## src/rtl/window_pulse_pkg.sv

```systemverilog
// window_pulse_pkg: shared state and register-map definitions
// for the programmable multi-channel window pulse generator.
package window_pulse_pkg;

  typedef enum logic [1:0] {
    IDLE  = 2'd0,
    RUN   = 2'd1,
    PAUSE = 2'd2
  } state_t;

  localparam int SEL_PERIOD  = 0;
  localparam int SEL_LO_BASE = 1;

  function automatic int sel_lo(input int k);
    return SEL_LO_BASE + 2 * k;
  endfunction

  function automatic int sel_hi(input int k);
    return SEL_LO_BASE + 2 * k + 1;
  endfunction

endpackage

```

## src/rtl/window_cmp.sv

```systemverilog
// window_cmp: one channel -- active lo/hi, window comparator, out register.
// With WINDOW_EDGE_IRQ_EN defined, adds a window-entry irq pulse.
module window_cmp
  import window_pulse_pkg::*;
#(
  parameter int CNT_W = 13
) (
  input  logic             clk,
  input  logic             reset,
  input  state_t           state,
  input  logic             load,
  input  logic             step,
  input  logic [CNT_W-1:0] stg_lo,
  input  logic [CNT_W-1:0] stg_hi,
  input  logic [CNT_W-1:0] count,
  output logic             out
`ifdef WINDOW_EDGE_IRQ_EN
  ,
  output logic             irq
`endif
);

  typedef struct packed {
    logic [CNT_W-1:0] lo;
    logic [CNT_W-1:0] hi;
  } ch_cfg_t;

  ch_cfg_t act;
  logic    inwin;

  assign inwin = (count > act.lo) && (count < act.hi);

  always_ff @(posedge clk or negedge reset) begin
    if (!reset) begin
      act <= '0;
      out <= 1'b0;
    end else begin
      if (load) begin
        act.lo <= stg_lo;
        act.hi <= stg_hi;
      end
      // out only advances with the counter, so a pause freezes it too
      if (state == IDLE)
        out <= 1'b1;
      else if (step)
        out <= ~inwin;
    end
  end

`ifdef WINDOW_EDGE_IRQ_EN
  logic prev;

  always_ff @(posedge clk or negedge reset) begin
    if (!reset) begin
      prev <= 1'b0;
      irq  <= 1'b0;
    end else begin
      prev <= out;
      irq  <= prev & ~out;
    end
  end
`endif

endmodule

```

## src/rtl/window_pulse_gen.sv

```systemverilog
// window_pulse_gen: periodic counter driving N_CH low-active windows.
// Optional WINDOW_EDGE_IRQ_EN adds per-channel window-entry irq pulses.
module window_pulse_gen
  import window_pulse_pkg::*;
#(
  parameter  int CNT_W      = 13,
  parameter  int N_CH       = 2,
  parameter  int DEF_PERIOD = 4600,
  localparam int SEL_W      = $clog2(2 * N_CH + 1)
) (
  input  logic             clk,
  input  logic             reset,
  input  logic             en,
  input  logic             oneshot,
  input  logic             start,
  input  logic             cfg_we,
  input  logic [SEL_W-1:0] cfg_sel,
  input  logic [CNT_W-1:0] cfg_wdata,
  output logic [N_CH-1:0]  out,
  output logic [CNT_W-1:0] count,
  output logic             wrap,
  output logic             busy
`ifdef WINDOW_EDGE_IRQ_EN
  ,
  output logic [N_CH-1:0]  irq
`endif
);

  state_t           state;
  logic             os_mode;
  logic             step;
  logic             at_end;
  logic             load;
  logic [CNT_W-1:0] stg_period;
  logic [CNT_W-1:0] act_period;
  logic [CNT_W-1:0] stg_lo [N_CH];
  logic [CNT_W-1:0] stg_hi [N_CH];

  assign step   = (state != IDLE) && en;
  assign at_end = (count == act_period);
  assign load   = (state == IDLE) || (step && at_end);
  assign busy   = (state != IDLE);

  always_ff @(posedge clk or negedge reset) begin
    if (!reset) begin
      stg_period <= CNT_W'(DEF_PERIOD);
      for (int k = 0; k < N_CH; k++) begin
        stg_lo[k] <= '0;
        stg_hi[k] <= '0;
      end
    end else if (cfg_we) begin
      if (int'(cfg_sel) == SEL_PERIOD)
        stg_period <= cfg_wdata;
      for (int k = 0; k < N_CH; k++) begin
        if (int'(cfg_sel) == sel_lo(k))
          stg_lo[k] <= cfg_wdata;
        if (int'(cfg_sel) == sel_hi(k))
          stg_hi[k] <= cfg_wdata;
      end
    end
  end

  always_ff @(posedge clk or negedge reset) begin
    if (!reset) begin
      state      <= IDLE;
      os_mode    <= 1'b0;
      count      <= '0;
      wrap       <= 1'b0;
      act_period <= CNT_W'(DEF_PERIOD);
    end else begin
      wrap <= step && at_end;
      if (load)
        act_period <= stg_period;
      if (step)
        count <= at_end ? '0 : count + CNT_W'(1);
      unique case (state)
        IDLE: begin
          if (en && (!oneshot || start)) begin
            state   <= RUN;
            os_mode <= oneshot;
          end
        end
        RUN, PAUSE: begin
          if (!en)
            state <= PAUSE;
          else if (at_end && os_mode)
            state <= IDLE;
          else
            state <= RUN;
        end
        default: state <= IDLE;
      endcase
    end
  end

  for (genvar k = 0; k < N_CH; k++) begin : g_ch
    window_cmp #(
      .CNT_W(CNT_W)
    ) u_cmp (
      .clk   (clk),
      .reset (reset),
      .state (state),
      .load  (load),
      .step  (step),
      .stg_lo(stg_lo[k]),
      .stg_hi(stg_hi[k]),
      .count (count),
      .out   (out[k])
`ifdef WINDOW_EDGE_IRQ_EN
      ,
      .irq   (irq[k])
`endif
    );
  end

endmodule

```

## config.mk

```make
export PLATFORM = asap7
export DESIGN_NAME = window_pulse_gen
export DESIGN_NICKNAME = d
export VERILOG_FILES = /design/src/rtl/window_pulse_pkg.sv /design/src/rtl/window_cmp.sv /design/src/rtl/window_pulse_gen.sv
export SDC_FILE = /design/constraint.sdc
export NUM_CORES = 1
export LEC_CHECK = 0
export BUFFER_PORTS_ARGS = -buffer_cell BUFx3_ASAP7_75t_R
export CAP_MARGIN = 20
export CORE_MARGIN = 1.5
export CORE_UTILIZATION = 35
export CORNER = BC
export CTS_CLUSTER_DIAMETER = 30
export CTS_CLUSTER_SIZE = 24
export DETAILED_ROUTE_END_ITERATION = 10
export PLACE_DENSITY = 0.53
export REMOVE_ABC_BUFFERS = 1
export SETUP_SLACK_MARGIN = 50.0
export SYNTH_ARGS = -nofsm -noshare
export SYNTH_HDL_FRONTEND = slang
export SYNTH_SLANG_ARGS = --single-unit
```

## constraint.sdc

```tcl
# times in ps, capacitances in fF
create_clock -name clk -period 575 [get_ports clk]
set_input_delay 115 -clock clk [delete_from_list [all_inputs] [get_ports clk]]
set_output_delay 115 -clock clk [all_outputs]
set_load 2 [all_outputs]
```

==> results of run 1 <==
==> synth_stat cells (3+ instances only) <==
| library cell | number |
|---|---|
| OA31x2_ASAP7_75t_R | 3 |
| AND2x2_ASAP7_75t_R | 82 |
| XNOR2x2_ASAP7_75t_R | 13 |
| OA211x2_ASAP7_75t_R | 16 |
| NAND2x1_ASAP7_75t_R | 40 |
| BUFx4f_ASAP7_75t_R | 7 |
| BUFx2_ASAP7_75t_R | 28 |
| OA21x2_ASAP7_75t_R | 34 |
| OR2x2_ASAP7_75t_R | 6 |
| AOI211x1_ASAP7_75t_R | 3 |
| INVx1_ASAP7_75t_R | 39 |
| MAJx2_ASAP7_75t_R | 5 |
| AO221x1_ASAP7_75t_R | 6 |
| OR4x1_ASAP7_75t_R | 9 |
| AO21x1_ASAP7_75t_R | 48 |
| OR3x1_ASAP7_75t_R | 13 |
| OAI22x1_ASAP7_75t_R | 5 |
| OA222x2_ASAP7_75t_R | 4 |
| AND3x1_ASAP7_75t_R | 13 |
| NOR2x1_ASAP7_75t_R | 45 |
| AOI22x1_ASAP7_75t_R | 6 |
| DFFASRHQNx1_ASAP7_75t_R | 149 |
| BUFx3_ASAP7_75t_R | 10 |
| XOR2x2_ASAP7_75t_R | 25 |
| AOI21x1_ASAP7_75t_R | 69 |
| AO22x1_ASAP7_75t_R | 7 |
| OR5x1_ASAP7_75t_R | 3 |
==> per-layer routing <==
metal / part of all wire / up-vias / global-route usage
M1: - / 2553 / -
M2: 0.43 / 4093 / 0.163
M3: 0.49 / 256 / 0.129
M4: 0.056 / 39 / 0.0192
M5: 0.020 / 0 / 0.0156
M6: 0 / 0 / 0
M7: 0 / - / 0
==> metrics by stage <==
stage          power (mW)  worst slack [ps]  cell area (sq um)  instances  hold slack, ps
5_1_grt              2.05               239                128       1013            38.5
6_report             1.98               248                128       1013            37.5
4_1_cts              1.99               235                128       1013            37.6
3_3_place_gp         1.60               243                122        980            40.3
3_5_place_dp         1.60               239                123        981            40.3
2_1_floorplan        1.47               195                115        806            39.5
==> state kept, by name, summed over array words and instances, names as in the netlist <==
name / flops
g_ch.u_cmp.act: 52
stg_hi: 26
stg_lo: 26
act_period: 13
count: 13
stg_period: 13
g_ch.u_cmp.out: 2
state: 2
os_mode: 1
wrap: 1
==> placed cells by master (no fill, tap or decap), types with 2 or more instances in the layout <==
master,n
AND2x2_ASAP7_75t_R,82
AND3x1_ASAP7_75t_R,13
AND4x1_ASAP7_75t_R,2
AO21x1_ASAP7_75t_R,47
AO221x1_ASAP7_75t_R,6
AO22x1_ASAP7_75t_R,7
AOI211x1_ASAP7_75t_R,3
AOI21x1_ASAP7_75t_R,69
AOI22x1_ASAP7_75t_R,6
BUFx10_ASAP7_75t_R,16
BUFx12_ASAP7_75t_R,3
BUFx3_ASAP7_75t_R,44
BUFx8_ASAP7_75t_R,2
DFFASRHQNx1_ASAP7_75t_R,149
INVx1_ASAP7_75t_R,39
INVx2_ASAP7_75t_R,2
INVx3_ASAP7_75t_R,4
INVx4_ASAP7_75t_R,3
INVx5_ASAP7_75t_R,2
MAJx2_ASAP7_75t_R,5
NAND2x1_ASAP7_75t_R,40
NOR2x1_ASAP7_75t_R,45
OA211x2_ASAP7_75t_R,16
OA21x2_ASAP7_75t_R,34
OA222x2_ASAP7_75t_R,4
OA22x2_ASAP7_75t_R,2
OA31x2_ASAP7_75t_R,3
OAI21x1_ASAP7_75t_R,2
OAI22x1_ASAP7_75t_R,5
OR2x2_ASAP7_75t_R,6
OR3x1_ASAP7_75t_R,13
OR4x1_ASAP7_75t_R,9
OR5x1_ASAP7_75t_R,3
TIEHIx1_ASAP7_75t_R,149
XNOR2x1_ASAP7_75t_R,2
XNOR2x2_ASAP7_75t_R,13
XOR2x2_ASAP7_75t_R,25
==> critical path: cells and delay by family (launching register included) <==
family | cells | cell delay [ps]
XOR/XNOR | 1 | 29
AND/OR/NAND/NOR | 3 | 100
flip-flops | 1 | 69
AO/OA/AOI/OAI | 2 | 72
==> logic make-up (layout without fill, tap and decap cells) <==
group | count (synthesis) | after routing | synth area share
compound gates | 206 | 206 | 0.210
xor+xnor | 40 | 40 | 0.0574
fa+ha+maj | 5 | 5 | 0.00585
buf+inv | 87 | 118 | 0.0508
flops | 149 | 149 | 0.504
other cells | 1 | 149 | 0.000390
simple gates | 216 | 216 | 0.172
==> power breakdown <==
part           switching [mW]  internal [mW]
clock                   0.163          0.226
sequential              0.166          0.577
combinational           0.385          0.463
total                   0.714           1.27
==> how the worst max path moves through the flow <==
stage	startpoint	to	slack, ps	cells after the start
after floorplan	count[3]	act_period[0]	195	6
after global placement	count[3]	g_ch[1].u_cmp.act[4]	243	7
after detailed placement	count[3]	g_ch[1].u_cmp.act[4]	239	7
after CTS	count[3]	g_ch[1].u_cmp.act[4]	235	7
after global routing	count[11]	act_period[8]	239	6
final	count[11]	act_period[8]	248	6
==> area by class of cell <==
type	instances	area (sq um)	share of cell area
clock buffer	23	4.49	0.0351
multi-input combinational	467	50.0	0.390
sequential	149	56.5	0.441
tie	149	6.52	0.0509
timing repair buffer	45	4.17	0.0326
inverter	41	1.82	0.0142
clock inverter	9	0.758	0.00592
tap	130	3.79	0.0296
==> results_dict.tcl, run 1 <==
set metrics [dict create \
    cts_resized 0 \
    setup_tns_ps 0 \
    grt_use_total 0.0667 \
    clkLatencyLatePin_ps 64 \
    grt_first_pass_wirelength_microns 3590 \
    m2_length_microns 1020 \
    hold_worst_path_end "g_ch[0].u_cmp.act[18]" \
    maxCapViolCount 0 \
    synthFlopType "DFFASRHQNx1_ASAP7_75t_R" \
    final.period_utilization 0.568 \
    critPathSlowestCell "DFFASRHQNx1_ASAP7_75t_R" \
    cts-root-buf "BUFx4_ASAP7_75t_R" \
    initial_utilization 0.358 \
    clock_pin_slew_of_the_registers_on_the_worst_case_setup_and_hold_paths_ps 14 \
    finalWeightedCongestion 0.559 \
    rsz0062_at_grt "false" \
    diodes 0 \
    average_wire_per_standard_cell_microns 2.33 \
    synthTopCellsByArea "DFFASRHQNx1_ASAP7_75t_R 50%, AOI21x1_ASAP7_75t_R 7.2%, AND2x2_ASAP7_75t_R 6.4%, AO21x1_ASAP7_75t_R 3.7%, XOR2x2_ASAP7_75t_R 3.6%" \
    drt.antenna.violating_nets 0 \
    crit-reg2reg-capture "act_period[8]" \
    synth_async_sr_flop_share 1.00 \
    cts_tree "built" \
    holdPathStages 1 \
    ff2ff_path_depth 6 \
    fin_worst_skew_ps 4.46 \
    routed_length_on_m4_microns 132 \
    drc 0 \
    slew_viol_final 0 \
    vias_per_cell 6.85 \
    post-route-util 0.408 \
    m3RoutedLength_microns 1160 \
    syn-cell-area_sq_um 112 \
    dr.first_iter.drc_count 135 \
    fp.dieH_microns 20.9 \
    grt_overflow_total 0 \
    port_buffers 38 \
    netlist_instances 704 \
    die_area_sq_um 437 \
    drt_pre_antenna_iters 3 \
    grt_pass1_vias 6103 \
    post_cts_repair_setup_buffers 0 \
    worst_setup_end_kind "flop" \
    crit_path_max_incr_delay_ps 69 \
    tightestPinTransition_ps 251 \
    hold_start "stg_lo[18]" \
    crit_fanout 65 \
    yosys.area.top_type "DFFASRHQNx1_ASAP7_75t_R" \
    fmax_ghz 3.06 \
    detail_route.wirelength_microns 2360 \
    worst_slew_margin_rel 0.214 \
    total_leakage_power_nw 63.4 \
    worst-setup-path-type "reg -> reg" \
    arrival_ps 372 \
    final.min_clock_period_ps 327 \
    fin_nets 892 \
    die_outline_width_microns 20.9 \
    synth.lib_cells_used.distinct 38 \
    row_count 65 \
    cts-hold-fix-buffers 0 \
    cts.htree.levels 4 \
    part_of_the_yosys_area_used_for_sequential_elements 0.504 \
    grt_start_max_net_pins 66 \
    area_delta_synth_final_pct 14.1 \
    numClockSinks 149 \
    yosys_warnings 1 \
    boundaryPins 39 \
    setup_viol 0 \
    r2r-start "count[11]" \
    hp-class "reg -> reg" \
    synthDominantCellAreaShare 0.504 \
    cts_max_path_buffers 2 \
    dp.final_hpwl_microns 1640 \
    p_per_area_mw_per_mm2 15500 \
    synth-seq-cells 149 \
    critical_path.startpoint_type "flop" \
    data_required_time_at_the_worst_endpoint_ps 620 \
    num_vias 6941 \
    ir_worst_vdd_uv 4960 \
    core_area_sq_um 314 \
    cts_inserted_buffers 17 \
    fraction_of_layout_instances_using_a_drive_strength_above_1 0.307 \
    critical_path.cell_chain "XOR2x2 -> OR4x1 -> OR3x1 -> OA31x2 -> AND2x2 -> AOI21x1" \
    num-fill-cells 1575 \
    ff2ff_setup_slack_ps 248 \
    synth.avg_cell_area_sq_um 0.159 \
    final-hold-violation-count 0 \
    run_status "completed" \
]
No activity file was read; power rests on OpenSTA's default activity.
==> run 2: changes to the inputs <==
==> constraint.sdc (replaced) <==
# times in ps, capacitances in fF
create_clock -name clk -period 313 [get_ports clk]
set_input_delay 62.6 -clock clk [delete_from_list [all_inputs] [get_ports clk]]
set_output_delay 62.6 -clock clk [all_outputs]
set_load 2 [all_outputs]
==> results_dict.tcl, run 2 (synthesis gave the netlist of run 1 again) <==
set metrics [dict create \
    run_status "completed" \
    drt_pre_antenna_iters 3 \
    r2r-start "count[2]" \
    finish.instance_area_sq_um 132 \
    final-hold-violation-count 0 \
    crit_cells 3 \
    detail_route.wirelength_microns 2460 \
    clkLatencyLatePin_ps 65 \
    initial_utilization 0.358 \
    regMostFlops "g_ch.u_cmp.act" \
    grt_overflow_total 0 \
    row_count 65 \
    tightestPinTransition_ps 134 \
    worst_setup_end_kind "output port" \
    largest_registers "g_ch.u_cmp.act: 52 flops, stg_hi: 26 flops, stg_lo: 26 flops" \
    port_buffers 38 \
    average_wire_per_standard_cell_microns 2.37 \
    final.min_clock_period_ps 253 \
    fmax_ghz 3.95 \
    finalWeightedCongestion 0.563 \
    post-route-util 0.419 \
    num_vias 7161 \
    fin_nets 917 \
    drc 0 \
    ff2ff_setup_slack_ps 60 \
    fp.dieH_microns 20.9 \
    cts_max_path_buffers 2 \
    dr.first_iter.drc_count 132 \
    power_report.internal_total_mw 2.33 \
    area_delta_synth_final_pct 17.3 \
    grt_first_pass_wirelength_microns 3740 \
    power.switching_fraction 0.373 \
    fraction_of_layout_instances_using_a_drive_strength_above_1 0.328 \
    clock_pin_slew_of_the_registers_on_the_worst_case_setup_and_hold_paths_ps 13 \
    total_power_mw 3.71 \
    cts.htree.levels 4 \
    critical_path.startpoint "count[5]" \
    maxCapViolCount 0 \
    arrival_ps 191 \
    post-route-worst-setup-slack_ps 59.7 \
    boundaryPins 39 \
    slew_viol_final 0 \
    post_cts_repair_setup_buffers 0 \
    vias_per_cell 6.90 \
    setup_tns_ps 0 \
    cts_inserted_buffers 17 \
    die_outline_width_microns 20.9 \
    hp-class "in -> async" \
    grt_pass1_vias 6432 \
    crit_path_max_incr_delay_ps 45 \
    m2_length_microns 1040 \
    data_required_time_at_the_worst_endpoint_ps 250 \
    detailed_place.area_sq_um 125 \
    worst_slew_margin_rel 0.580 \
    ff2ff_path_depth 7 \
    cts-root-buf "BUFx4_ASAP7_75t_R" \
    worst-path-buf-inv 3 \
    crit-reg2reg-capture "count[12]" \
    drt.antenna.violating_nets 0 \
    ir_worst_vdd_uv 6380 \
    worstSetupEndpoint "count[5]" \
    largest_reg_flops 52 \
    grt_use_total 0.0697 \
    die_area_sq_um 437 \
    critical_path.startpoint_type "flop" \
    netSwitchingPower_mw 1.38 \
    crit_fanout 9 \
    power.share.sequential 0.359 \
    path_delay_family "buffers and inverters" \
    pre_cts_slack_ps 57.8 \
    critical_path.cell_chain "BUFx3 -> INVx1 -> BUFx3" \
    m3RoutedLength_microns 1220 \
    grt_start_max_net_pins 39 \
    power.share.clock 0.190 \
    routed_length_on_m4_microns 144 \
    final.period_utilization 0.809 \
    setup_viol 0 \
    p_comb_frac 0.451 \
    dp.final_hpwl_microns 1750 \
    core_area_sq_um 314 \
    critPathSlowestCell "DFFASRHQNx1_ASAP7_75t_R" \
    diodes 0 \
    fin_worst_skew_ps 4.46 \
    cpMostUsedCell "BUFx3_ASAP7_75t_R" \
    worst-setup-path-type "reg -> out" \
    rsz0062_at_grt "false" \
    total_leakage_power_nw 65.9 \
    numClockSinks 149 \
    p_per_area_mw_per_mm2 28200 \
    cts_tree "built" \
    commonest_cells_after_routing_fill_and_taps_aside "149 x DFFASRHQNx1_ASAP7_75t_R, 149 x TIEHIx1_ASAP7_75t_R, 82 x AND2x2_ASAP7_75t_R, 69 x AOI21x1_ASAP7_75t_R, 58 x BUFx3_ASAP7_75t_R" \
]
==> run 2: cell count changes in the layout (fill, tap and decap cells not counted), sizes merged <==
| cell | change |
|---|---|
| CKINVDC | +5 |
| INV | -1 |
| BUF | +21 |
==> run 2: cell type report <==
class                   instances  area (sq um)
clock buffers                  19          3.78
clock inverters                13          2.38
fillers                      1584           182
inverters                      41          1.85
multi-input cells             467          50.0
flip-flops and latches        149          56.5
well taps                     130          3.79
tie cells                     149          6.52
repair buffers                 70          6.82
==> run 2: power groups by stage <==
stage	Sequential, mW	Clock (mW)	Combinational, mW
2_1_floorplan	1.32	0	1.31
3_3_place_gp	1.35	0	1.67
3_5_place_dp	1.35	0	1.68
4_1_cts	1.34	0.712	1.68
5_1_grt	1.35	0.738	1.75
6_report	1.33	0.705	1.67
==> run 2: worst min path at each step <==
stage | to | slack (ps) | cells after the start
6_report | stg_hi[13] | 4 | 1
5_1_grt | stg_hi[13] | 3 | 1
4_1_cts | stg_hi[13] | 7 | 1
3_5_place_dp | g_ch[0].u_cmp.act[1] | 40 | 1
3_3_place_gp | g_ch[1].u_cmp.act[15] | 40 | 1
2_1_floorplan | act_period[12] | 37 | 0
==> run 2: what timing repair did <==
action,in CTS,in global routing
resized for setup,1,1
hold buffers,0,0
endpoints found under the setup margin,1,1
==> run 2: through the flow <==
step / std cells / hold slack, ps
5_1_grt: 1038 / 3.20
4_1_cts: 1038 / 6.64
6_report: 1038 / 3.73
3_5_place_dp: 1006 / 40.2
2_1_floorplan: 806 / 36.8
3_3_place_gp: 1006 / 40.1
==> run 2: metal layers <==
layer,vias to the layer above,GRT usage,share of wire
M6,0,0,0
M4,44,0.0225,0.059
M5,0,0.0152,0.019
M1,2604,-,-
M3,259,0.140,0.50
M2,4254,0.162,0.42
M7,-,0,0
==> run 2: worst reg2reg max path, delay by kind of cell, from the launching register on <==
kind | cells | stage delay (ps)
XOR/XNOR | 1 | 12
AND/OR/NAND/NOR | 5 | 160
flip-flops | 1 | 46
buffers and inverters | 1 | 22
==> run 3: changes to the inputs <==
==> constraint.sdc (replaced) <==
# times in ps, capacitances in fF
create_clock -name clk -period 260 [get_ports clk]
set_input_delay 52 -clock clk [delete_from_list [all_inputs] [get_ports clk]]
set_output_delay 52 -clock clk [all_outputs]
set_load 2 [all_outputs]
==> results_dict.tcl, run 3 (synthesis gave the netlist of run 1 again) <==
set metrics [dict create \
    grt_overflow_total 0 \
    largest_registers "g_ch.u_cmp.act: 52 flops, stg_hi: 26 flops, stg_lo: 26 flops" \
    average_wire_per_standard_cell_microns 2.27 \
    fraction_of_layout_instances_using_a_drive_strength_above_1 0.397 \
    fin_nets 1000 \
    commonest_cells_after_routing_fill_and_taps_aside "149 x DFFASRHQNx1_ASAP7_75t_R, 149 x TIEHIx1_ASAP7_75t_R, 101 x BUFx3_ASAP7_75t_R, 82 x AND2x2_ASAP7_75t_R, 69 x AOI21x1_ASAP7_75t_R" \
    crit_fanout 7 \
    grt_use_m3 0.138 \
    dp.final_hpwl_microns 1700 \
    slew_viol_final 0 \
    core_area_sq_um 314 \
    total_power_mw 4.91 \
    cpMostUsedCell "OR4x1_ASAP7_75t_R" \
    ff2ff_path_depth 9 \
    hp-class "in -> reg" \
    total_leakage_power_nw 74.9 \
    path_delay_family "simple AND/OR/NAND/NOR gates" \
    data_required_time_at_the_worst_endpoint_ps 317 \
    cts_max_path_buffers 2 \
    final-hold-violation-count 0 \
    fin_worst_skew_ps 4.69 \
    use_m2 0.173 \
    grt_start_max_net_pins 39 \
    final.min_clock_period_ps 235 \
    clock_pin_slew_of_the_registers_on_the_worst_case_setup_and_hold_paths_ps 13 \
    cts.htree.levels 4 \
    cts_inserted_buffers 17 \
    m3RoutedLength_microns 1240 \
    hold-worst-slack_ps 4.42 \
    finalWeightedCongestion 0.573 \
    ff2ff_setup_slack_ps 25 \
    final.period_utilization 0.905 \
    rsz0062_at_grt "true" \
    vias_per_cell 6.65 \
    crit-reg2reg-capture "g_ch[0].u_cmp.act[4]" \
    critical_path.startpoint_type "flop" \
    drt_pre_antenna_iters 3 \
    ir_worst_vdd_uv 8190 \
    port_buffers 38 \
    num-fill-cells 1604 \
    cts-root-buf "BUFx4_ASAP7_75t_R" \
    area_delta_synth_final_pct 25.5 \
    fp.dieH_microns 20.9 \
    crit_path_max_incr_delay_ps 47 \
    grtUsagem4 0.0228 \
    critical_path.cell_chain "XOR2x2 -> OR4x1 -> OR4x1 -> BUFx3 -> NOR2x1 -> AO21x2 -> BUFx6f -> BUFx12f -> AOI21x1" \
    num_vias 7456 \
    p_per_area_mw_per_mm2 34900 \
    worst_slew_margin_rel 0.722 \
    hold_start "cfg_wdata[0]" \
    die_area_sq_um 437 \
    setup_viol 0 \
    worst_setup_end_kind "flop" \
    boundaryPins 39 \
    holdPathStages 2 \
    row_count 65 \
    dr.first_iter.drc_count 190 \
    run_status "completed" \
    m2_length_microns 1080 \
    maxCapViolCount 0 \
    grt_pass1_vias 6843 \
    regMostFlops "g_ch.u_cmp.act" \
    numClockSinks 149 \
    r2r-start "act_period[8]" \
    grt_use_total 0.0719 \
    fmax_ghz 4.25 \
    clkLatencyLatePin_ps 64 \
    detailed_place.area_sq_um 126 \
    diodes 0 \
    arrival_ps 292 \
    critPathSlowestCell "DFFASRHQNx1_ASAP7_75t_R" \
    globalRoute.busiestLayer "M2" \
    grt_first_pass_wirelength_microns 3860 \
    initial_utilization 0.358 \
    finish.instance_area_sq_um 141 \
    drt.antenna.violating_nets 0 \
    worst-path-buf-inv 3 \
    detail_route.wirelength_microns 2550 \
    die_outline_width_microns 20.9 \
    largest_reg_flops 52 \
    tightestPinTransition_ps 88.8 \
    drc 0 \
    worst-setup-path-type "reg -> reg" \
    hold_worst_path_end "stg_lo[0]" \
    routed_length_on_m4_microns 164 \
    cts_tree "built" \
]
==> run 3: changes by cell type in the layout (fill, tap and decap cells not counted), moves of 4 or more <==
cell	delta
BUFx3_ASAP7_75t_R	+43
BUFx6f_ASAP7_75t_R	+18
BUFx2_ASAP7_75t_R	+10
BUFx12f_ASAP7_75t_R	+6
INVx5_ASAP7_75t_R	+5
CKINVDCx5p33_ASAP7_75t_R	-4
INVx4_ASAP7_75t_R	+9
BUFx4f_ASAP7_75t_R	+5
INVx1_ASAP7_75t_R	-11
==> run 3: worst max path at each step <==
| stage | from | endpoint | cells past startpoint |
|---|---|---|---|
| floorplan | count[3] | act_period[0] | 6 |
| global route | act_period[3] | g_ch[0].u_cmp.act[23] | 7 |
| finish | act_period[8] | g_ch[0].u_cmp.act[4] | 9 |
| global placement | act_period[8] | act_period[2] | 7 |
| detailed placement | en | count[12] | 7 |
| CTS | act_period[10] | act_period[8] | 7 |
==> run 3: stage by stage <==
stage | std cells | setup WS (ps) | utilization | TNS, ps
floorplan | 806 | -120 | - | -7815
global placement | 1012 | 25.9 | 0.401 | 0
detailed placement | 1012 | 23.4 | 0.401 | 0
CTS | 1101 | 32.6 | 0.440 | 0
global route | 1121 | 25.7 | 0.449 | 0
finish | 1121 | 24.8 | 0.449 | 0
==> run 3: area by class of cell <==
type	instances	area (sq um)	area share
sequential	149	56.5	0.401
multi-input combinational	468	50.1	0.356
timing repair buffer	152	16.1	0.114
tie	149	6.52	0.0463
clock buffer	20	3.95	0.0281
tap	130	3.79	0.0269
inverter	41	2.52	0.0179
clock inverter	12	1.37	0.00973
==> run 3: report_power, final <==
part	switching [mW]	internal, mW
registers	0.306	1.27
logic	1.07	1.42
clock network	0.382	0.456
==> run 3: timing repair <==
action,in CTS,in global routing
gates cloned,4,2
endpoints found under the hold margin,21,8
resized for setup,70,39
hold buffers,5,5
setup buffers,48,13
pin swaps,14,12
setup endpoints to repair,94,92
==> run 3: layer usage <==
layer | up-vias | share of wire
M4 | 57 | 0.064
M6 | 0 | 0
M1 | 2772 | -
M3 | 286 | 0.48
M2 | 4341 | 0.42
M7 | - | 0
M5 | 0 | 0.028
